The PDK used here is IHP SG13G2 with a modified .lib file: the timing, capacitance and power values were changed, while the .lef, .gds and wire RC files are unchanged. All results below are for the modified .lib, and differ from what the original PDK gives.

`src/rtl/seq110_pkg.sv`:
```
`default_nettype none
// ============================================================================
// Module   : seq110_pkg
// Purpose  : Shared types for the "110" lane scheduler: per-lane detector
//            context encoding and scheduler FSM state encoding.
// Revision : 1.0 - initial release
// ============================================================================
package seq110_pkg;

  // Detector context encodings (stored per lane, 2 bits each)
  localparam logic [1:0] CTX_IDLE_ENC  = 2'd0;
  localparam logic [1:0] CTX_GOT1_ENC  = 2'd1;
  localparam logic [1:0] CTX_GOT11_ENC = 2'd2;

  // Scheduler state encodings
  localparam logic [1:0] S_ARB_ENC  = 2'd0;
  localparam logic [1:0] S_RUN_ENC  = 2'd1;
  localparam logic [1:0] S_SAVE_ENC = 2'd2;

  typedef enum logic [1:0] {
    IDLE  = CTX_IDLE_ENC,
    GOT1  = CTX_GOT1_ENC,
    GOT11 = CTX_GOT11_ENC
  } ctx_t;

  typedef enum logic [1:0] {
    S_ARB  = S_ARB_ENC,
    S_RUN  = S_RUN_ENC,
    S_SAVE = S_SAVE_ENC
  } sched_state_t;

endpackage
`default_nettype wire

```
`src/rtl/seq110_step.sv`:
```
`default_nettype none
// ============================================================================
// Module   : seq110_step
// Purpose  : Combinational "110" Mealy step function. One instance is shared
//            by all lanes; the caller supplies the lane's saved context.
//            No overlap: after a match the detector restarts from IDLE.
// Revision : 1.0 - initial release
// ============================================================================
module seq110_step
  import seq110_pkg::*;
(
  input  ctx_t ctx_in,
  input  logic din,
  output ctx_t ctx_out,
  output logic match
);

  // Next-context and match decode for one consumed bit
  always_comb begin
    ctx_out = IDLE;
    match   = 1'b0;
    case (ctx_in)
      IDLE:    ctx_out = din ? GOT1 : IDLE;
      GOT1:    ctx_out = din ? GOT11 : IDLE;
      GOT11: begin
        ctx_out = din ? GOT11 : IDLE;
        match   = ~din;
      end
      default: ctx_out = IDLE;
    endcase
  end

endmodule
`default_nettype wire

```
`src/rtl/seq110_lane_scheduler.sv`:
```
`default_nettype none
// ============================================================================
// Module   : seq110_lane_scheduler
// Purpose  : Round-robin time-multiplexing of one "110" detector step across
//            NUM_LANES serial lanes, with per-lane context save/restore.
//            Optional per-lane saturating match counters are built when the
//            macro SEQ110_MATCH_CNT_EN is defined; otherwise match_cnt is 0.
// Revision : 1.0 - initial release
// ============================================================================
module seq110_lane_scheduler
  import seq110_pkg::*;
#(
  parameter int NUM_LANES = 4,
  parameter int BURST_LEN = 8,
  parameter int CNT_W     = 8
) (
  input  logic                         clk,
  input  logic                         reset,
  input  logic                         enable,
  input  logic [NUM_LANES-1:0]         req,
  input  logic [NUM_LANES-1:0]         bit_in,
  output logic [NUM_LANES-1:0]         bit_ack,
  output logic [NUM_LANES-1:0]         grant,
  output logic                         det_valid,
  output logic [$clog2(NUM_LANES)-1:0] det_lane,
  output logic [NUM_LANES*CNT_W-1:0]   match_cnt
);

  localparam int LANE_W = $clog2(NUM_LANES);
  localparam int BCNT_W = 8;

  sched_state_t        state, state_nxt;
  logic [LANE_W-1:0]   lane_sel;
  logic [LANE_W-1:0]   last_grant;
  logic [BCNT_W-1:0]   burst_cnt;
  ctx_t                work_ctx;
  ctx_t                ctx_mem [NUM_LANES];
  logic                det_pend;

  logic [NUM_LANES-1:0] lane_onehot;
  logic                 pick_found;
  logic [LANE_W-1:0]    pick_lane;
  logic [LANE_W:0]      cand;
  logic                 fire;
  logic                 burst_last;
  ctx_t                 step_ctx;
  logic                 step_match;

  assign lane_onehot = {{(NUM_LANES-1){1'b0}}, 1'b1} << lane_sel;
  assign burst_last  = (burst_cnt == BCNT_W'(BURST_LEN - 1));

  // The single shared detector step
  seq110_step u_step (
    .ctx_in  (work_ctx),
    .din     (bit_in[lane_sel]),
    .ctx_out (step_ctx),
    .match   (step_match)
  );

  // Round-robin pick: first requesting lane strictly after last_grant
  always_comb begin
    pick_found = 1'b0;
    pick_lane  = '0;
    cand       = '0;
    for (int k = 1; k <= NUM_LANES; k++) begin
      cand = {1'b0, last_grant} + (LANE_W+1)'(k);
      if (cand >= (LANE_W+1)'(NUM_LANES)) begin
        cand = cand - (LANE_W+1)'(NUM_LANES);
      end
      if (!pick_found && req[cand[LANE_W-1:0]]) begin
        pick_found = 1'b1;
        pick_lane  = cand[LANE_W-1:0];
      end
    end
  end

  // Scheduler state register
  always_ff @(posedge clk or negedge reset) begin
    if (!reset) begin
      state <= S_ARB;
    end else begin
      state <= state_nxt;
    end
  end

  // Next-state decode plus Mealy grant/ack outputs
  always_comb begin
    state_nxt = state;
    grant     = '0;
    bit_ack   = '0;
    fire      = 1'b0;
    case (state)
      S_ARB: begin
        if (enable && pick_found) state_nxt = S_RUN;
      end
      S_RUN: begin
        grant = lane_onehot;
        if (enable) begin
          if (req[lane_sel]) begin
            fire    = 1'b1;
            bit_ack = lane_onehot;
            if (burst_last) state_nxt = S_SAVE;
          end else begin
            // Requester went quiet: end the burst without losing a bit
            state_nxt = S_SAVE;
          end
        end
      end
      S_SAVE: begin
        grant = lane_onehot;
        if (enable) state_nxt = S_ARB;
      end
      default: state_nxt = S_ARB;
    endcase
  end

  // Working context, burst bookkeeping and per-lane context storage
  always_ff @(posedge clk or negedge reset) begin
    if (!reset) begin
      lane_sel   <= '0;
      last_grant <= LANE_W'(NUM_LANES - 1);
      burst_cnt  <= '0;
      work_ctx   <= IDLE;
      for (int i = 0; i < NUM_LANES; i++) ctx_mem[i] <= IDLE;
    end else if (enable) begin
      case (state)
        S_ARB: begin
          if (pick_found) begin
            lane_sel  <= pick_lane;
            work_ctx  <= ctx_mem[pick_lane];
            burst_cnt <= '0;
          end
        end
        S_RUN: begin
          if (fire) begin
            work_ctx  <= step_ctx;
            burst_cnt <= burst_cnt + BCNT_W'(1);
          end
        end
        S_SAVE: begin
          ctx_mem[lane_sel] <= work_ctx;
          last_grant        <= lane_sel;
        end
        default: ;
      endcase
    end
  end

  // Detection pulse register; a pending pulse waits out an enable-low period
  always_ff @(posedge clk or negedge reset) begin
    if (!reset) begin
      det_pend <= 1'b0;
      det_lane <= '0;
    end else if (enable) begin
      det_pend <= fire & step_match;
      if (fire && step_match) det_lane <= lane_sel;
    end
  end

  assign det_valid = det_pend & enable;

`ifdef SEQ110_MATCH_CNT_EN
  for (genvar g = 0; g < NUM_LANES; g++) begin : g_match_cnt
    logic [CNT_W-1:0] cnt;
    // Saturating per-lane match counter
    always_ff @(posedge clk or negedge reset) begin
      if (!reset) begin
        cnt <= '0;
      end else if (fire && step_match && (lane_sel == LANE_W'(g)) && (cnt != {CNT_W{1'b1}})) begin
        cnt <= cnt + CNT_W'(1);
      end
    end
    assign match_cnt[g*CNT_W +: CNT_W] = cnt;
  end
`else
  assign match_cnt = '0;
`endif

endmodule
`default_nettype wire

```
`config.mk`:
```
export PLATFORM = ihp-sg13g2
export DESIGN_NAME = seq110_lane_scheduler
export DESIGN_NICKNAME = d
export VERILOG_FILES = /design/src/rtl/seq110_pkg.sv /design/src/rtl/seq110_step.sv /design/src/rtl/seq110_lane_scheduler.sv
export SDC_FILE = /design/constraint.sdc
export NUM_CORES = 1
export LEC_CHECK = 0
export BUFFER_PORTS_ARGS = -buffer_cell sg13g2_buf_1
export CORE_ASPECT_RATIO = 1.5
export CORE_UTILIZATION = 50
export CTS_BUF_LIST = sg13g2_buf_4 sg13g2_buf_8
export CTS_CLUSTER_SIZE = 8
export DETAILED_ROUTE_END_ITERATION = 12
export GPL_TIMING_DRIVEN = 0
export LIB_FILES = /design/modified/sg13g2_stdcell_typ_1p20V_25C.lib
export PLACE_DENSITY = 0.78
export SLEW_MARGIN = 20
export SYNTH_ARGS = -nofsm -noshare
export SYNTH_HDL_FRONTEND = slang
export SYNTH_SLANG_ARGS = --single-unit
```
`constraint.sdc`:
```
create_clock -name clk -period 4.6 [get_ports clk]
set_clock_uncertainty 0.15 [all_clocks]
set_input_delay 0 -clock clk [delete_from_list [all_inputs] [get_ports clk]]
set_output_delay 0 -clock clk [all_outputs]
set_load 0.05 [all_outputs]
```
`ihp-sg13g2_excerpts/config.mk`:
```
# Excerpt of ihp-sg13g2/config.mk
# A value set with ?= is a default, which the design's own settings replace.
export DONT_USE_CELLS += \
sg13g2_lgcp_1 \
sg13g2_sighold \
sg13g2_slgcp_1 \
sg13g2_dfrbp_2
export MIN_ROUTING_LAYER    ?= Metal2
export MAX_ROUTING_LAYER    ?= Metal5
```
`ihp-sg13g2_excerpts/tech.lef`:
```
# Excerpt of ihp-sg13g2/lef/sg13g2_tech.lef
LAYER Metal1
  TYPE ROUTING ;
  DIRECTION HORIZONTAL ;
  PITCH 0.42 ;
  WIDTH 0.16 ;
END Metal1
LAYER Metal2
  TYPE ROUTING ;
  DIRECTION VERTICAL ;
  PITCH 0.48 ;
  WIDTH 0.20 ;
END Metal2
LAYER Metal3
  TYPE ROUTING ;
  DIRECTION HORIZONTAL ;
  PITCH 0.42 ;
  WIDTH 0.20 ;
END Metal3
LAYER Metal4
  TYPE ROUTING ;
  DIRECTION VERTICAL ;
  PITCH 0.48 ;
  WIDTH 0.20 ;
END Metal4
LAYER Metal5
  TYPE ROUTING ;
  DIRECTION HORIZONTAL ;
  PITCH 0.42 ;
  WIDTH 0.20 ;
END Metal5
# Excerpt of ihp-sg13g2/lef/sg13g2_stdcell.lef
SITE CoreSite
  CLASS CORE ;
  SIZE 0.48 BY 3.78 ;
END CoreSite
```
`ihp-sg13g2_excerpts/setRC.tcl`:
```
# Excerpt of ihp-sg13g2/setRC.tcl
# Resistance in kohm and capacitance in pF, per um of wire. Final timing uses extracted values instead.
set_layer_rc -layer Metal2 -resistance 2.53519E-03 -capacitance 1.69121E-04
set_layer_rc -layer Metal3 -resistance 1.54329E-03 -capacitance 1.82832E-04
set_layer_rc -layer Metal4 -resistance 6.31424E-04 -capacitance 1.66454E-04
set_layer_rc -layer Metal5 -resistance 6.84051E-04 -capacitance 8.57431E-05
set_wire_rc -signal -resistance 2.07259E-03 -capacitance 1.73072E-04
set_wire_rc -clock -resistance 2.48603E-03 -capacitance 1.44812E-04
```
`ihp-sg13g2_excerpts/modified/cells.lib`:
```
/* Modified .lib (not the original IHP SG13G2 values) */
/* Excerpt of the modified library that the flow read. Cells: for some kinds of gate, the type with
   the most instances after synthesis (run 1). It also covers part of the worst setup path after
   layout (run 1). Delay tables are given for some arcs of that path, cut to the rows and columns
   near its slews and loads. The other tables are samples, cut to their first index points. Other
   cells, attributes and tables are omitted. */
/* /design/modified/sg13g2_stdcell_typ_1p20V_25C.lib (modified) */
library (sg13g2_stdcell_typ_1p20V_25C) {
  delay_model : table_lookup;
  capacitive_load_unit (1,pf);
  leakage_power_unit : "1pW";
  time_unit : "1ns";
  voltage_unit : "1V";
  nom_voltage : 1.2;
  power_lut_template (POWER_7x7ds1) {
    variable_1 : input_transition_time;
    variable_2 : total_output_net_capacitance;
  }
  lu_table_template (TIMING_DELAY_7x7ds1) {
    variable_1 : input_net_transition;
    variable_2 : total_output_net_capacitance;
  }
  power_lut_template (passive_POWER_7x1ds1) {
    variable_1 : input_transition_time;
  }
  cell (sg13g2_a21o_1) {
    area : 12.7008;
    cell_leakage_power : 120.305;
    pin (X) {
      direction : "output";
      function : "((A1*A2)+B1)";
      timing () {
        related_pin : "A1";
        timing_sense : positive_unate;
        timing_type : combinational;
        cell_rise (TIMING_DELAY_7x7ds1) {
          index_1 ("0.0186, 0.0966");
          index_2 ("0.001, 0.0234, 0.039");
          values ( \
            "0.0985378, 0.184781, 0.238477", \
            "0.142304, 0.2287, 0.28237" \
          );
        }
      }
    }
    pin (A1) {
      direction : "input";
      capacitance : 0.0025817;
    }
    pin (A2) {
      direction : "input";
      capacitance : 0.00266697;
    }
    pin (B1) {
      direction : "input";
      capacitance : 0.00250005;
    }
  }
  cell (sg13g2_and2_1) {
    area : 9.072;
    cell_leakage_power : 129.353;
    pin (X) {
      direction : "output";
      function : "(A*B)";
      timing () {
        related_pin : "A";
        timing_sense : positive_unate;
        timing_type : combinational;
        cell_rise (TIMING_DELAY_7x7ds1) {
          index_1 ("0.0186, 0.0966, 0.174");
          index_2 ("0.001, 0.0234, 0.039");
          values ( \
            "0.0762421, 0.155344, 0.205603", \
            "0.11326, 0.193482, 0.243653", \
            "0.137553, 0.218724, 0.269155" \
          );
        }
      }
    }
    pin (A) {
      direction : "input";
      capacitance : 0.00241543;
    }
    pin (B) {
      direction : "input";
      capacitance : 0.00240931;
    }
  }
  cell (sg13g2_buf_1) {
    area : 7.2576;
    cell_leakage_power : 90.4599;
    pin (X) {
      direction : "output";
      function : "A";
      timing () {
        related_pin : "A";
        timing_sense : positive_unate;
        timing_type : combinational;
        cell_rise (TIMING_DELAY_7x7ds1) {
          index_1 ("0.174, 0.3294, 0.6408");
          index_2 ("0.039, 0.0648, 0.108");
          values ( \
            "0.233634, 0.312044, 0.443033", \
            "0.268343, 0.346399, 0.477234", \
            "0.318408, 0.396364, 0.526713" \
          );
        }
      }
      internal_power () {
        related_pin : "A";
        rise_power (POWER_7x7ds1) {
          index_1 ("0.0186, 0.0966");
          index_2 ("0.001, 0.0234, 0.039");
          values ( \
            "0.00742875, 0.00796175, 0.00794806", \
            "0.00707597, 0.00751284, 0.00761268" \
          );
        }
      }
    }
    pin (A) {
      direction : "input";
      capacitance : 0.00201442;
    }
  }
  cell (sg13g2_dfrbpq_1) {
    area : 48.9888;
    cell_leakage_power : 479.885;
    pin (Q) {
      direction : "output";
      function : "IQ";
      timing () {
        related_pin : "CLK";
        timing_sense : non_unate;
        timing_type : rising_edge;
        cell_rise (TIMING_DELAY_7x7ds1) {
          index_1 ("0.0186, 0.0966, 0.174");
          index_2 ("0.0234, 0.039");
          values ( \
            "0.248143, 0.296657", \
            "0.290866, 0.33951", \
            "0.31948, 0.368112" \
          );
        }
      }
    }
    pin (CLK) {
      direction : "input";
      capacitance : 0.00240962;
      internal_power () {
        rise_power (passive_POWER_7x1ds1) {
          index_1 ("0.0186, 0.0966, 0.174");
          values ( \
            "0.0152446, 0.0147115, 0.0147479" \
          );
        }
      }
    }
    pin (D) {
      direction : "input";
      capacitance : 0.00123507;
    }
    pin (RESET_B) {
      direction : "input";
      capacitance : 0.00442539;
    }
    ff (IQ,IQN) {
      clear : "RESET_B'";
      clocked_on : "CLK";
      next_state : "D";
    }
  }
  cell (sg13g2_inv_1) {
    area : 5.4432;
    cell_leakage_power : 51.6626;
    pin (Y) {
      direction : "output";
      function : "!(A)";
      timing () {
        related_pin : "A";
        timing_sense : negative_unate;
        timing_type : combinational;
        cell_rise (TIMING_DELAY_7x7ds1) {
          index_1 ("0.0186, 0.0966");
          index_2 ("0.001, 0.0234, 0.039");
          values ( \
            "0.0226212, 0.0933866, 0.140951", \
            "0.0438167, 0.140117, 0.189576" \
          );
        }
      }
    }
    pin (A) {
      direction : "input";
      capacitance : 0.00240866;
    }
  }
  cell (sg13g2_mux2_1) {
    area : 18.144;
    cell_leakage_power : 221.705;
    pin (X) {
      direction : "output";
      function : "(!S*A0)+(S*A1)";
      timing () {
        related_pin : "A0";
        timing_sense : positive_unate;
        timing_type : combinational;
        cell_rise (TIMING_DELAY_7x7ds1) {
          index_1 ("0.0186, 0.0966, 0.174");
          index_2 ("0.001, 0.0234");
          values ( \
            "0.136862, 0.2592", \
            "0.198384, 0.321299", \
            "0.240249, 0.364711" \
          );
        }
      }
    }
    pin (A0) {
      direction : "input";
      capacitance : 0.00236347;
    }
    pin (A1) {
      direction : "input";
      capacitance : 0.00245192;
    }
    pin (S) {
      direction : "input";
      capacitance : 0.00429276;
    }
  }
  cell (sg13g2_nand2_1) {
    area : 7.2576;
    cell_leakage_power : 91.8075;
    pin (Y) {
      direction : "output";
      function : "!(A*B)";
    }
    pin (A) {
      direction : "input";
      capacitance : 0.00328996;
    }
    pin (B) {
      direction : "input";
      capacitance : 0.00339506;
    }
  }
  cell (sg13g2_nand3_1) {
    area : 9.072;
    pin (Y) {
      direction : "output";
      function : "!(A*B*C)";
      timing () {
        related_pin : "B";
        timing_sense : negative_unate;
        timing_type : combinational;
        cell_fall (TIMING_DELAY_7x7ds1) {
          index_1 ("0.174, 0.3294, 0.6408, 1.263");
          index_2 ("0.001, 0.0234, 0.039");
          values ( \
            "0.132119, 0.348817, 0.479107", \
            "0.163773, 0.422682, 0.563088", \
            "0.207634, 0.542094, 0.705009", \
            "0.271027, 0.720305, 0.925342" \
          );
        }
      }
    }
    pin (A) {
      direction : "input";
      capacitance : 0.00328294;
    }
    pin (B) {
      direction : "input";
      capacitance : 0.00343082;
    }
    pin (C) {
      direction : "input";
      capacitance : 0.00339625;
    }
  }
  cell (sg13g2_nor2_1) {
    area : 7.2576;
    cell_leakage_power : 122.727;
    pin (Y) {
      direction : "output";
      function : "!(A+B)";
    }
    pin (A) {
      direction : "input";
      capacitance : 0.00331434;
    }
    pin (B) {
      direction : "input";
      capacitance : 0.00318178;
    }
  }
  cell (sg13g2_nor3_1) {
    area : 9.072;
    pin (Y) {
      direction : "output";
      function : "!(A+B+C)";
      timing () {
        related_pin : "C";
        timing_sense : negative_unate;
        timing_type : combinational;
        cell_rise (TIMING_DELAY_7x7ds1) {
          index_1 ("0.174, 0.3294, 0.6408");
          index_2 ("0.001, 0.0234");
          values ( \
            "0.133993, 0.438749", \
            "0.166008, 0.521891", \
            "0.212228, 0.657808" \
          );
        }
      }
    }
    pin (A) {
      direction : "input";
      capacitance : 0.00328197;
    }
    pin (B) {
      direction : "input";
      capacitance : 0.00329426;
    }
    pin (C) {
      direction : "input";
      capacitance : 0.00315965;
    }
  }
  cell (sg13g2_o21ai_1) {
    area : 9.072;
    cell_leakage_power : 111.443;
    pin (Y) {
      direction : "output";
      function : "!((A1+A2)*B1)";
      timing () {
        related_pin : "A1";
        timing_sense : negative_unate;
        timing_type : combinational;
        cell_rise (TIMING_DELAY_7x7ds1) {
          index_1 ("0.0186, 0.0966, 0.174");
          index_2 ("0.001, 0.0234, 0.039");
          values ( \
            "0.0842203, 0.28177, 0.41704", \
            "0.120139, 0.3226, 0.458227", \
            "0.143494, 0.357544, 0.493667" \
          );
        }
      }
      internal_power () {
        related_pin : "B1";
        rise_power (POWER_7x7ds1) {
          index_1 ("0.0186, 0.0966");
          index_2 ("0.001, 0.0234, 0.039");
          values ( \
            "0.00207137, 0.00269951, 0.00269018", \
            "0.00188378, 0.00241082, 0.00245849" \
          );
        }
      }
    }
    pin (A1) {
      direction : "input";
      capacitance : 0.00262981;
    }
    pin (A2) {
      direction : "input";
      capacitance : 0.00260567;
    }
    pin (B1) {
      direction : "input";
      capacitance : 0.00250351;
    }
  }
  cell (sg13g2_or4_1) {
    area : 14.5152;
    cell_leakage_power : 117.904;
    pin (X) {
      direction : "output";
      function : "(A+B+C+D)";
      timing () {
        related_pin : "A";
        timing_sense : positive_unate;
        timing_type : combinational;
        cell_rise (TIMING_DELAY_7x7ds1) {
          index_1 ("0.0186, 0.0966, 0.174");
          index_2 ("0.001, 0.0234");
          values ( \
            "0.0736295, 0.149538", \
            "0.120587, 0.196329", \
            "0.153035, 0.230123" \
          );
        }
      }
    }
    pin (A) {
      direction : "input";
      capacitance : 0.00225143;
    }
    pin (B) {
      direction : "input";
      capacitance : 0.00217252;
    }
    pin (C) {
      direction : "input";
      capacitance : 0.00214402;
    }
    pin (D) {
      direction : "input";
      capacitance : 0.00207259;
    }
  }
  cell (sg13g2_tielo) {
    area : 7.2576;
    cell_leakage_power : 68.8391;
    pin (L_LO) {
      direction : "output";
      function : "0";
    }
  }
}
```
# results with the modified .lib
* The excerpt's cells in the synthesized netlist (run 1)
** Cells by type
- buf_1 :: count 37, total area 268.5 sq um
- dfrbpq_1 :: count 27, total area 1322.7 sq um
- o21ai_1 :: count 25, total area 226.8 sq um
- nor2_1 :: count 20, total area 145.2 sq um
- nand2_1 :: count 14, total area 101.6 sq um
- mux2_1 :: count 10, total area 181.4 sq um
- nand3_1 :: count 8, total area 72.6 sq um
- inv_1 :: count 5, total area 27.2 sq um
- and2_1 :: count 4, total area 36.3 sq um
- a21o_1 :: count 3, total area 38.1 sq um
- nor3_1 :: count 3, total area 27.2 sq um
- or4_1 :: count 1, total area 14.5 sq um
- tielo :: count 1, total area 7.3 sq um
- other types (15) :: count 32, total area 484.4 sq um
- all cells :: count 190, total area 2953.8 sq um

* Cell delays on the worst setup path of the routed design (run 1)
Extracted parasitics: loads include the wires, and delays are computed at the effective capacitance, not at the whole load.
** Start of the path
- Path kind :: reg-to-output
- Launch clock arrival :: 0.2095 ns
** Arcs
- dfrbpq_1 :: arc CLK->Q, edge in and out rise->rise, wire delay to the input 0.0000 ns, input slew 0.0508 ns, fanout 5, output load 0.0278 pF, arc delay 0.2792 ns, arrival at the output 0.4888 ns
- nor2b_1 :: arc B_N->Y, edge in and out rise->rise, wire delay to the input 0.0005 ns, input slew 0.1329 ns, fanout 7, output load 0.0305 pF, arc delay 0.4007 ns, arrival at the output 0.8900 ns
- nand3_1 :: arc B->Y, edge in and out rise->fall, wire delay to the input 0.0002 ns, input slew 0.3652 ns, fanout 5, output load 0.0276 pF, arc delay 0.4743 ns, arrival at the output 1.3645 ns
- nor3_1 :: arc C->Y, edge in and out fall->rise, wire delay to the input 0.0006 ns, input slew 0.3787 ns, fanout 1, output load 0.0027 pF, arc delay 0.2009 ns, arrival at the output 1.5660 ns
- buf_1 :: arc A->X, edge in and out rise->rise, wire delay to the input 0.0000 ns, input slew 0.1758 ns, fanout 1, output load 0.0543 pF, arc delay 0.2798 ns, arrival at the output 1.8458 ns
** At the end point
- Arrival time :: 1.8467 ns
- Required time :: 4.4500 ns
- Setup slack :: 2.6033 ns

# results with the modified .lib
==> results of run 1 <==
-- worst paths after layout --
path	startpoint	to	cells past startpoint
setup / recovery	state[0]$_DFFE_PN0P_	bit_ack[0]	4
hold / removal	reset	det_pend$_DFFE_PN0P_	2
setup reg to reg	lane_sel[1]$_DFFE_PN0P_	burst_cnt[5]$_DFFE_PN0P_	7
hold reg to reg	det_pend$_DFFE_PN0P_	det_pend$_DFFE_PN0P_	2
max in group asynchronous	reset	ctx_mem[0]$_DFFE_PN0P_	3
min in group clk	det_pend$_DFFE_PN0P_	det_pend$_DFFE_PN0P_	2
-- layer usage --
layer | part of all wire | up-vias | GRT usage
Metal3 | 0.38 | 30 | 0.0905
Metal1 | - | 740 | -
Metal2 | 0.59 | 574 | 0.190
Metal4 | 0.025 | 0 | 0.000801
Metal5 | 0 | - | 0
-- power by group --
group          internal [mW]  switching, mW
clock network         0.0528         0.0445
registers              0.588         0.0342
logic                  0.171          0.196
-- cell usage after synthesis --
| master | number |
|---|---|
| and3_1 | 3 |
| mux4_1 | 4 |
| nand3b_1 | 2 |
| o21ai_1 | 25 |
| nor2b_2 | 1 |
| nand2b_1 | 4 |
| a221oi_1 | 2 |
| or4_1 | 1 |
| tielo | 1 |
| mux2_2 | 1 |
| inv_1 | 5 |
| a21oi_1 | 3 |
| a21o_1 | 3 |
| dfrbpq_1 | 27 |
| nand3_1 | 8 |
| mux2_1 | 10 |
| nor3_1 | 3 |
| nor2_1 | 20 |
| nor2b_1 | 5 |
| buf_2 | 1 |
| nand2_1 | 14 |
| nor4_1 | 1 |
| and2_1 | 4 |
| buf_1 | 37 |
| nand2b_2 | 1 |
| nand2_2 | 1 |
| and4_1 | 2 |
| buf_8 | 1 |
-- worst max-delay path, stage by stage, from the launching register on --
cell and delay (ns):
dfrbpq_1 0.28, nor2b_1 0.40, nand3_1 0.47, nor3_1 0.20, buf_1 0.28
-- flip-flops by register name (all words and copies together), names as in the netlist --
name and count:
ctx_mem 8, work_ctx 2, burst_cnt 8, det_pend 1, state 2, last_grant 2
det_lane 2, lane_sel 2
-- area by class of cell --
cell class              count  area, um2
repair buffers             29        220
flip-flops and latches     27       1320
fillers                   314       2180
plain buffers              39        301
clock buffers               5       72.6
clock inverters             1       5.44
tie cells                  32        232
multi-input cells         118       1300
inverters                   5       27.2
-- through the flow --
| step | std cells | hold WS, ns | utilization |
|---|---|---|---|
| 6_report | 256 | 0.0636 | 0.614 |
| 5_1_grt | 256 | 0.0616 | 0.614 |
| 4_1_cts | 256 | 0.0460 | 0.614 |
| 3_5_place_dp | 249 | 0.132 | 0.597 |
| 3_3_place_gp | 241 | 0.160 | 0.587 |
| 2_1_floorplan | 221 | -0.0414 | - |
-- kinds of logic (layout without fill, tap and decap cells) --
group | Yosys count | count (layout) | share of synthesized area
buffers and inverters | 44 | 79 | 0.111
DFF | 27 | 27 | 0.448
and+or+nand+nor | 70 | 70 | 0.210
AOI/OAI and AO/OA | 33 | 33 | 0.109
other | 1 | 32 | 0.00246
muxes | 15 | 15 | 0.120
-- what timing repair did --
item	in CTS	in global routing
hold endpoints to repair	1	0
hold buffers	1	0
setup buffers	0	0
==> run summary, run 1 <==
Status -> completed
Crit path arrival time -> 1.85 ns
Fmax -> 501 MHz
Post-route DRC -> 0
Placed cell areas -> 3380 um2
Worst Tran Pin Value -> 0.399 ns
Final Worst Setup Slack -> 2.60 ns
Final slew viol count -> 0
Critical Path RT -> 4.45 ns
Yosys top cell area share -> 0.448
Core ar. -> 5660 um2
Antenna violations before repair -> 0
Max-fanout violation count -> 0
Crit path kind -> reg2out
Nets -> 268
Synth Register Bits -> 27
Metal4 wire length -> 139 um
Tmin final -> 2.00 ns
Final std cell area, no fill -> 3480 um2
WL Metal2 -> 3350 um
Mapped Cells -> 190
Vias in the first global route -> 1,388
# setup viols final -> 0
Antenna violation net count after detailed routing -> 0
Commonest non-fill, non-tap cells in the layout -> buf_1, tielo, dfrbpq_1, o21ai_1, nor2_1
Crit share post-route -> 0.434
Total CTS buffers -> 5
Post-route total power -> 1.09 mW
Setup TNS -> 0 ns
Maximum vdd drop -> 2.03 mV
# clock sinks -> 27
Library cells used by synthesis -> 28
Initial core utilization -> 0.522
Slew Limit Headroom -> 0.841
Die area -> 12,600 um2
Initial drt markers -> 96
Pwr dens -> 313 nW/um2
# IOs -> 54
TritonRoute pass-1 iters -> 4
Flop-to-flop setup slack -> 2.65 ns
Synth area leader -> dfrbpq_1
Clock transition at the registers of the reported paths -> 0.05 ns
Wire per inst -> 22.0 um
Unrepaired setup endpoints after global routing -> false
WL final -> 5630 um
Top cells by area, synth -> dfrbpq_1, buf_1, o21ai_1
Worst Hold Class -> in2async
First-pass GRT wire length -> 9050 um
GRT Overall Usage -> 0.0668
Seq/Total Area, Yosys -> 0.448
Commonest non-fill, non-tap cell in the layout -> buf_1
Largest net degree at the start of global routing -> 9
Port Buffers -> 20
Share of cells above drive strength 1 -> 0.0430
Post-DP HPWL -> 4510 um
P&R area growth vs syn -> 17.7%
Height of the chip -> 129 um
Max Cap Viol -> 0
Total congestion overflow -> 0
Htree depth -> 2
Vias/cell -> 5.25
Hold Fails Final Rpt -> 0
CTS resizes -> 0
Syn avg cell area -> 15.5 um2
Clk Latency, worst-skew pair -> 0.21 ns
Setup WS pre-CTS -> 2.67 ns
GP Congestion -> 0.552
YS warnings -> 1
Crit. End Element -> output pin
LEAKAGE -> 168 nW
Metal3 WL -> 2150 um
Clk buf depth -> 2
Via Count -> 1,344
Startpoint Class -> flip-flop
Post-Syn Area -> 2950 um2
Row count -> 24
Antenna Cells -> 0
Die W -> 97.8 um
Critical path fanouts, max -> 7
CTS tree -> done
TAP cells -> 0
Root Driver -> buf_4
Note: power is estimated with default switching activity, not from simulation.
==> run 2, diff against run 1 <==
--- a/config.mk
+++ b/config.mk
@@ -7,13 +7,13 @@
 export LEC_CHECK = 0
 export BUFFER_PORTS_ARGS = -buffer_cell sg13g2_buf_1
 export CORE_ASPECT_RATIO = 1.5
-export CORE_UTILIZATION = 50
+export CORE_UTILIZATION = 49
 export CTS_BUF_LIST = sg13g2_buf_4 sg13g2_buf_8
 export CTS_CLUSTER_SIZE = 8
 export DETAILED_ROUTE_END_ITERATION = 12
 export GPL_TIMING_DRIVEN = 0
 export LIB_FILES = /design/modified/sg13g2_stdcell_typ_1p20V_25C.lib
-export PLACE_DENSITY = 0.78
+export PLACE_DENSITY = 0.8
 export SLEW_MARGIN = 20
 export SYNTH_ARGS = -nofsm -noshare
 export SYNTH_HDL_FRONTEND = slang
==> constraint.sdc (replaced) <==
create_clock -name clk -period 1.7 [get_ports clk]
set_clock_uncertainty 0.15 [all_clocks]
set_input_delay 0 -clock clk [delete_from_list [all_inputs] [get_ports clk]]
set_output_delay 0 -clock clk [all_outputs]
set_load 0.05 [all_outputs]
# results with the modified .lib
==> run 2 against run 1 <==
Against the previous run:
- the run now ends with negative setup slack unresolved
- worst hold slack gained 0.078 ns
- critical path depth is the same
- first-iteration DRC count grew 5.2%
- sequential cell count is the same
- power grew to 2.9 times the previous value
- routed wire length grew 11%
- non-clock buffer count grew 16
- clock-buffer cell count is the same
- utilization grew 3.9 points
- critical path type is now reg2reg
- largest cell class is now multi-input combinational cells
- highest routed layer unchanged
==> run summary, run 2 (synthesis gave the netlist of run 1 again) <==
Total congestion overflow -> 0 (unchanged)
Commonest non-fill, non-tap cell in the layout -> buf_1
Height of the chip -> 130 um (+0.74%)
Row count -> 24 (unchanged)
Reg2Reg Launch Point -> lane_sel[1]$_DFFE_PN0P_
Share of cells above drive strength 1 -> 0.121 (+0.0784)
Max-fanout violation count -> 0 (unchanged)
Htree depth -> 2 (unchanged)
Crit share post-route -> 1.04
R2R Path End -> lane_sel[1]$_DFFE_PN0P_
Slew Limit Headroom -> 0.880 (+0.0390)
Clock transition at the registers of the reported paths -> 0.05 ns (about the same)
# IOs -> 54 (unchanged)
# setup viols final -> 10 (+10)
Max Cap Viol -> 0 (unchanged)
Clk buf depth -> 2 (unchanged)
Worst reg-to-reg path cell count -> 4 (-3)
WL final -> 6240 um (+11%)
Final cell count without fillers -> 272 (+6.3%)
P&R area growth vs syn -> 26.1%
Final Worst Setup Slack -> -0.0750 ns (-2.68 ns)
Post-route DRC -> 0 (unchanged)
Cells after DPL -> 250 (+0.40%)
Post-DP HPWL -> 4740 um (+5.2%)
Final slew viol count -> 0 (unchanged)
Fmax -> 563 MHz
Buf+Inv Stages, Crit Path -> 0 (-1)
Core ar. -> 5700 um2 (+0.77%)
Critical path fanouts, max -> 3 (-4)
Failing checks -> negative setup slack
# clock sinks -> 27 (unchanged)
Largest net degree at the start of global routing -> 9 (unchanged)
Setup TNS -> -0.346 ns (-0.346 ns)
Antenna violations before repair -> 0 (unchanged)
Crit path to -> lane_sel[1]$_DFFE_PN0P_
Nets -> 284 (+6.0%)
Tmin final -> 1.77 ns
Port Buffers -> 20 (unchanged)
LEAKAGE -> 156 nW (-7.3%)
Total CTS buffers -> 5 (unchanged)
GRT Overall Usage -> 0.0688 (+0.00203)
CP top delay family -> multiplexers
WL Metal2 -> 3760 um (+12%)
Critical path cell sequence -> mux4_1 -> mux2_2 -> nand3_1 -> mux2_1
Largest registers -> burst_cnt x8, ctx_mem x8
Metal4 wire length -> 257 um (+85%)
Pwr dens -> 845 nW/um2 (+170%)
Vias/cell -> 5.28 (+0.56%)
Clk Latency, worst-skew pair -> 0.21 ns (about the same)
Initial drt markers -> 101 (+5.2%)
CTS tree -> done
Post-route total power -> 3.15 mW (+190%)
Flop-to-flop setup slack -> -0.07 ns (-2.72 ns)
First-pass GRT wire length -> 9490 um (+4.9%)
Metal3 WL -> 2220 um (+3.7%)
Hold Fails Final Rpt -> 0 (unchanged)
TritonRoute pass-1 iters -> 4 (unchanged)
Worst Hold Class -> in2async
Setup WS pre-CTS -> -0.216 ns (-2.88 ns)
Filler Cells Inserted -> 308 (-1.9%)
Maximum vdd drop -> 10.7 mV (+430%)
Slowest CP cell -> mux4_1
Root Driver -> buf_4
Unrepaired setup endpoints after global routing -> true
Die area -> 12,800 um2 (+1.4%)
Crit path largest cell delay -> 0.43 ns (-0.04 ns)
Antenna Cells -> 0 (unchanged)
Crit. End Element -> flip-flop
Commonest non-fill, non-tap cells in the layout -> buf_1, tielo, dfrbpq_1, o21ai_1, nor2_1
TAP cells -> 0 (unchanged)
Status -> finished, violations left
Crit path arrival time -> 1.70 ns (-0.15 ns)
Worst Tran Pin Value -> 0.301 ns (-0.0977 ns)
CP Depth -> 4 (unchanged)
Vias in the first global route -> 1,387 (-0.072%)
Die W -> 98.4 um (+0.65%)
Hold slack final -> 0.142 ns (+0.0781 ns)
Wire per inst -> 23.0 um (+4.4%)
Crit path kind -> reg2reg
Via Count -> 1,436 (+6.8%)
Antenna violation net count after detailed routing -> 0 (unchanged)
Critical Path RT -> 1.63 ns (-2.82 ns)
Setup crit start -> lane_sel[1]$_DFFE_PN0P_
Initial core utilization -> 0.518 (-0.00398)
Startpoint Class -> flip-flop
GP Congestion -> 0.531 (-3.8%)
run 2: metrics by stage:
stage	utilization	cell area (um2)
after floorplan	-	3190
after global routing	0.653	3720
final	0.653	3720
after detailed placement	0.595	3400
after CTS	0.634	3610
after global placement	0.584	3330
run 2: tightest hold or removal path, delay by kind of cell:
kind,cells,cell delay [ns]
buf+inv,3,0.35
run 2: routing by layer:
| layer | vias up | part of all wire | global-route usage |
|---|---|---|---|
| Metal1 | 775 | - | - |
| Metal2 | 623 | 0.60 | 0.198 |
| Metal3 | 38 | 0.36 | 0.0887 |
| Metal4 | 0 | 0.041 | 0 |
| Metal5 | - | 0 | 0 |
run 2: cell type report:
class                           instances  area, um2  share of cell area
Buffer                                 38        278              0.0745
Clock buffer                            5       72.6              0.0195
Clock inverter                          1       5.44             0.00146
Inverter                                5       27.2             0.00731
Multi-Input combinational cell        118       1340               0.360
Sequential cell                        27       1320               0.356
Tie cell                               32        232              0.0623
Timing Repair Buffer                   46        445               0.119
run 2: power by group:
part | internal [mW] | switching [mW]
logic | 0.588 | 0.590
registers | 1.59 | 0.107
clock network | 0.143 | 0.125
total | 2.32 | 0.821
run 2: how the worst min path moves through the flow:
stage | end | cells after the start
5_1_grt | state[1]$_DFFE_PN0P_ | 3
4_1_cts | state[1]$_DFFE_PN0P_ | 3
3_5_place_dp | det_pend$_DFFE_PN0P_ | 2
2_1_floorplan | burst_cnt[0]$_DFFE_PN0P_ | 0
6_report | det_pend$_DFFE_PN0P_ | 3
3_3_place_gp | det_pend$_DFFE_PN0P_ | 2
run 2: repair_timing:
action / in CTS / in global routing
resized for setup: 11 / 16
hold endpoints to repair: 1 / 0
pin swaps: 2 / 5
setup endpoints to repair: 28 / 28
hold buffers: 1 / 0
setup buffers: 10 / 6
==> run 3, diff against run 2 <==
--- a/config.mk
+++ b/config.mk
@@ -7,13 +7,12 @@
 export LEC_CHECK = 0
 export BUFFER_PORTS_ARGS = -buffer_cell sg13g2_buf_1
 export CORE_ASPECT_RATIO = 1.5
-export CORE_UTILIZATION = 49
+export CORE_UTILIZATION = 35
 export CTS_BUF_LIST = sg13g2_buf_4 sg13g2_buf_8
 export CTS_CLUSTER_SIZE = 8
 export DETAILED_ROUTE_END_ITERATION = 12
 export GPL_TIMING_DRIVEN = 0
 export LIB_FILES = /design/modified/sg13g2_stdcell_typ_1p20V_25C.lib
-export PLACE_DENSITY = 0.8
 export SLEW_MARGIN = 20
 export SYNTH_ARGS = -nofsm -noshare
 export SYNTH_HDL_FRONTEND = slang
# results with the modified .lib
==> run 3 against run 2 <==
Against the previous run:
- highest routed layer unchanged
- maximum frequency increased by 1.7%
- the flow still finishes with violations (negative setup slack)
- largest power group unchanged
- non-clock buffer count increased by 11
- sequential power about the same
- design area increased by 4.5%
==> run summary, run 3 (synthesis gave the netlist of run 1 again) <==
Tmin final -> 1.74 ns (-0.0304 ns)
GP Congestion -> 0.545 (+2.6%)
Crit path largest cell delay -> 0.40 ns (-0.03 ns)
Die W -> 110 um (+12%)
Post-route total power -> 3.23 mW (+2.6%)
Post-DP HPWL -> 4530 um (-4.6%)
Vias in the first global route -> 1,502 (+8.3%)
Crit. End Element -> flip-flop
Clk buf depth -> 2 (unchanged)
First-pass GRT wire length -> 9570 um (+0.83%)
WL final -> 6170 um (-1.2%)
Wire per inst -> 21.8 um (-5.0%)
Nets -> 295 (+3.9%)
Hold Fails Final Rpt -> 0 (unchanged)
Cells after DPL -> 249 (-0.40%)
Antenna violations before repair -> 0 (unchanged)
Reg2Reg Launch Point -> lane_sel[1]$_DFFE_PN0P_
P&R area growth vs syn -> 31.8%
# IOs -> 54 (unchanged)
Largest net degree at the start of global routing -> 9 (unchanged)
Max-fanout violation count -> 0 (unchanged)
Clk Latency, worst-skew pair -> 0.21 ns (about the same)
Unrepaired setup endpoints after global routing -> true
Total CTS buffers -> 5 (unchanged)
Antenna Cells -> 0 (unchanged)
Slowest CP cell -> mux4_1
Max Cap Viol -> 0 (unchanged)
Crit share post-route -> 1.03 (-0.0179)
Die area -> 16,200 um2 (+27%)
CTS tree -> done
Fmax -> 573 MHz (+1.7%)
Final cell count without fillers -> 283 (+4.0%)
Row count -> 29 (+21%)
Status -> finished, violations left
Commonest non-fill, non-tap cell in the layout -> buf_1
Antenna violation net count after detailed routing -> 0 (unchanged)
Height of the chip -> 148 um (+13%)
Post-route DRC -> 0 (unchanged)
Critical path cell sequence -> mux4_1 -> mux2_2 -> nand2_2 -> mux2_1 -> a21o_1
Commonest non-fill, non-tap cells in the layout -> buf_1, tielo, dfrbpq_1, o21ai_1, nor2_1
Initial drt markers -> 80 (-21%)
Worst Tran Pin Value -> 0.281 ns (-0.0197 ns)
Final slew viol count -> 0 (unchanged)
Startpoint Class -> flip-flop
Worst reg-to-reg path cell count -> 5 (+1)
GRT Overall Usage -> 0.0533 (-0.0155)
Initial core utilization -> 0.362 (-0.156)
TritonRoute pass-1 iters -> 4 (unchanged)
Setup TNS -> -0.153 ns (+0.193 ns)
Core ar. -> 8160 um2 (+43%)
Port Buffers -> 20 (unchanged)
TAP cells -> 0 (unchanged)
Via Count -> 1,464 (+1.9%)
Crit path kind -> reg2reg
Vias/cell -> 5.17 (-2.0%)
# clock sinks -> 27 (unchanged)
Final Worst Setup Slack -> -0.0446 ns (+0.0304 ns)
Htree depth -> 2 (unchanged)
Critical path fanouts, max -> 3 (unchanged)
Total congestion overflow -> 0 (unchanged)
CP Depth -> 5 (+1)
Root Driver -> buf_4
Pwr dens -> 829 nW/um2 (-1.8%)
Critical Path RT -> 1.64 ns (about the same)
Maximum vdd drop -> 9.19 mV (-14%)
Slew Limit Headroom -> 0.888 (+0.00788)
Crit path arrival time -> 1.68 ns (-0.02 ns)
Failing checks -> negative setup slack
Share of cells above drive strength 1 -> 0.134 (+0.0130)
Buf+Inv Stages, Crit Path -> 0 (unchanged)
LEAKAGE -> 329 nW (+110%)
Largest registers -> burst_cnt x8, ctx_mem x8
CP top delay family -> multiplexers
Clock transition at the registers of the reported paths -> 0.05 ns (about the same)
Filler Cells Inserted -> 493 (+60%)
# setup viols final -> 5 (-5)
Setup crit start -> lane_sel[1]$_DFFE_PN0P_
Worst Hold Class -> in2async
## run 3: final cells by class
class,count,area [um2],area share
flip-flops and latches,27,1320,0.340
plain buffers,39,318,0.0815
inverters,5,27.2,0.00699
repair buffers,56,584,0.150
clock buffers,5,72.6,0.0186
tie cells,32,232,0.0596
clock inverters,1,5.44,0.00140
multi-input cells,118,1330,0.342
## run 3: worst register-to-register path, delay by kind of cell (launching register included)
kind / cells / stage delay [ns]
AOI/OAI and AO/OA: 1 / 0.14
DFF: 1 / 0.23
and+or+nand+nor: 1 / 0.09
muxes: 3 / 1.01
## run 3: path summary, 6_finish.rpt
check                                     endpoint  slack [ns]
setup / recovery           work_ctx[0]$_DFFE_PN0P_       -0.04
hold / removal                det_pend$_DFFE_PN0P_        0.02
setup reg to reg           work_ctx[0]$_DFFE_PN0P_       -0.04
hold reg to reg               det_pend$_DFFE_PN0P_        0.20
max in group asynchronous   ctx_mem[0]$_DFFE_PN0P_        0.98
min in group clk              det_pend$_DFFE_PN0P_        0.20
## run 3: per-layer routing
metal | up-vias | wire length, um | global-route usage
Metal4 | 0 | 121 | 0
Metal3 | 29 | 2660 | 0.0832
Metal5 | - | 0 | 0
Metal2 | 636 | 3390 | 0.137
Metal1 | 799 | - | -
## run 3: repair_timing
action | in CTS | in global routing
endpoints found under the setup margin | 27 | 24
resized for setup | 11 | 27
hold buffers | 1 | 0
pin swaps | 3 | 9
hold endpoints to repair | 1 | 0
setup buffers | 11 | 17
## run 3: report_power, final
group          switching [mW]  total [mW]  internal (mW)
registers              0.0961        1.69           1.59
clock network           0.124       0.267          0.143
logic                   0.583        1.27          0.688
## run 3: per-stage QoR
| step | worst slack [ns] | area, um2 | hold WS (ns) | utilization |
|---|---|---|---|---|
| floorplan | -0.0134 | 3190 | -0.0414 | - |
| global route | -0.124 | 3890 | 0.0283 | 0.477 |
| finish | -0.0446 | 3890 | 0.0224 | 0.477 |
| global placement | -0.228 | 3330 | 0.166 | 0.408 |
| CTS | -0.00822 | 3620 | 0.0173 | 0.444 |
| detailed placement | -0.285 | 3390 | 0.135 | 0.416 |
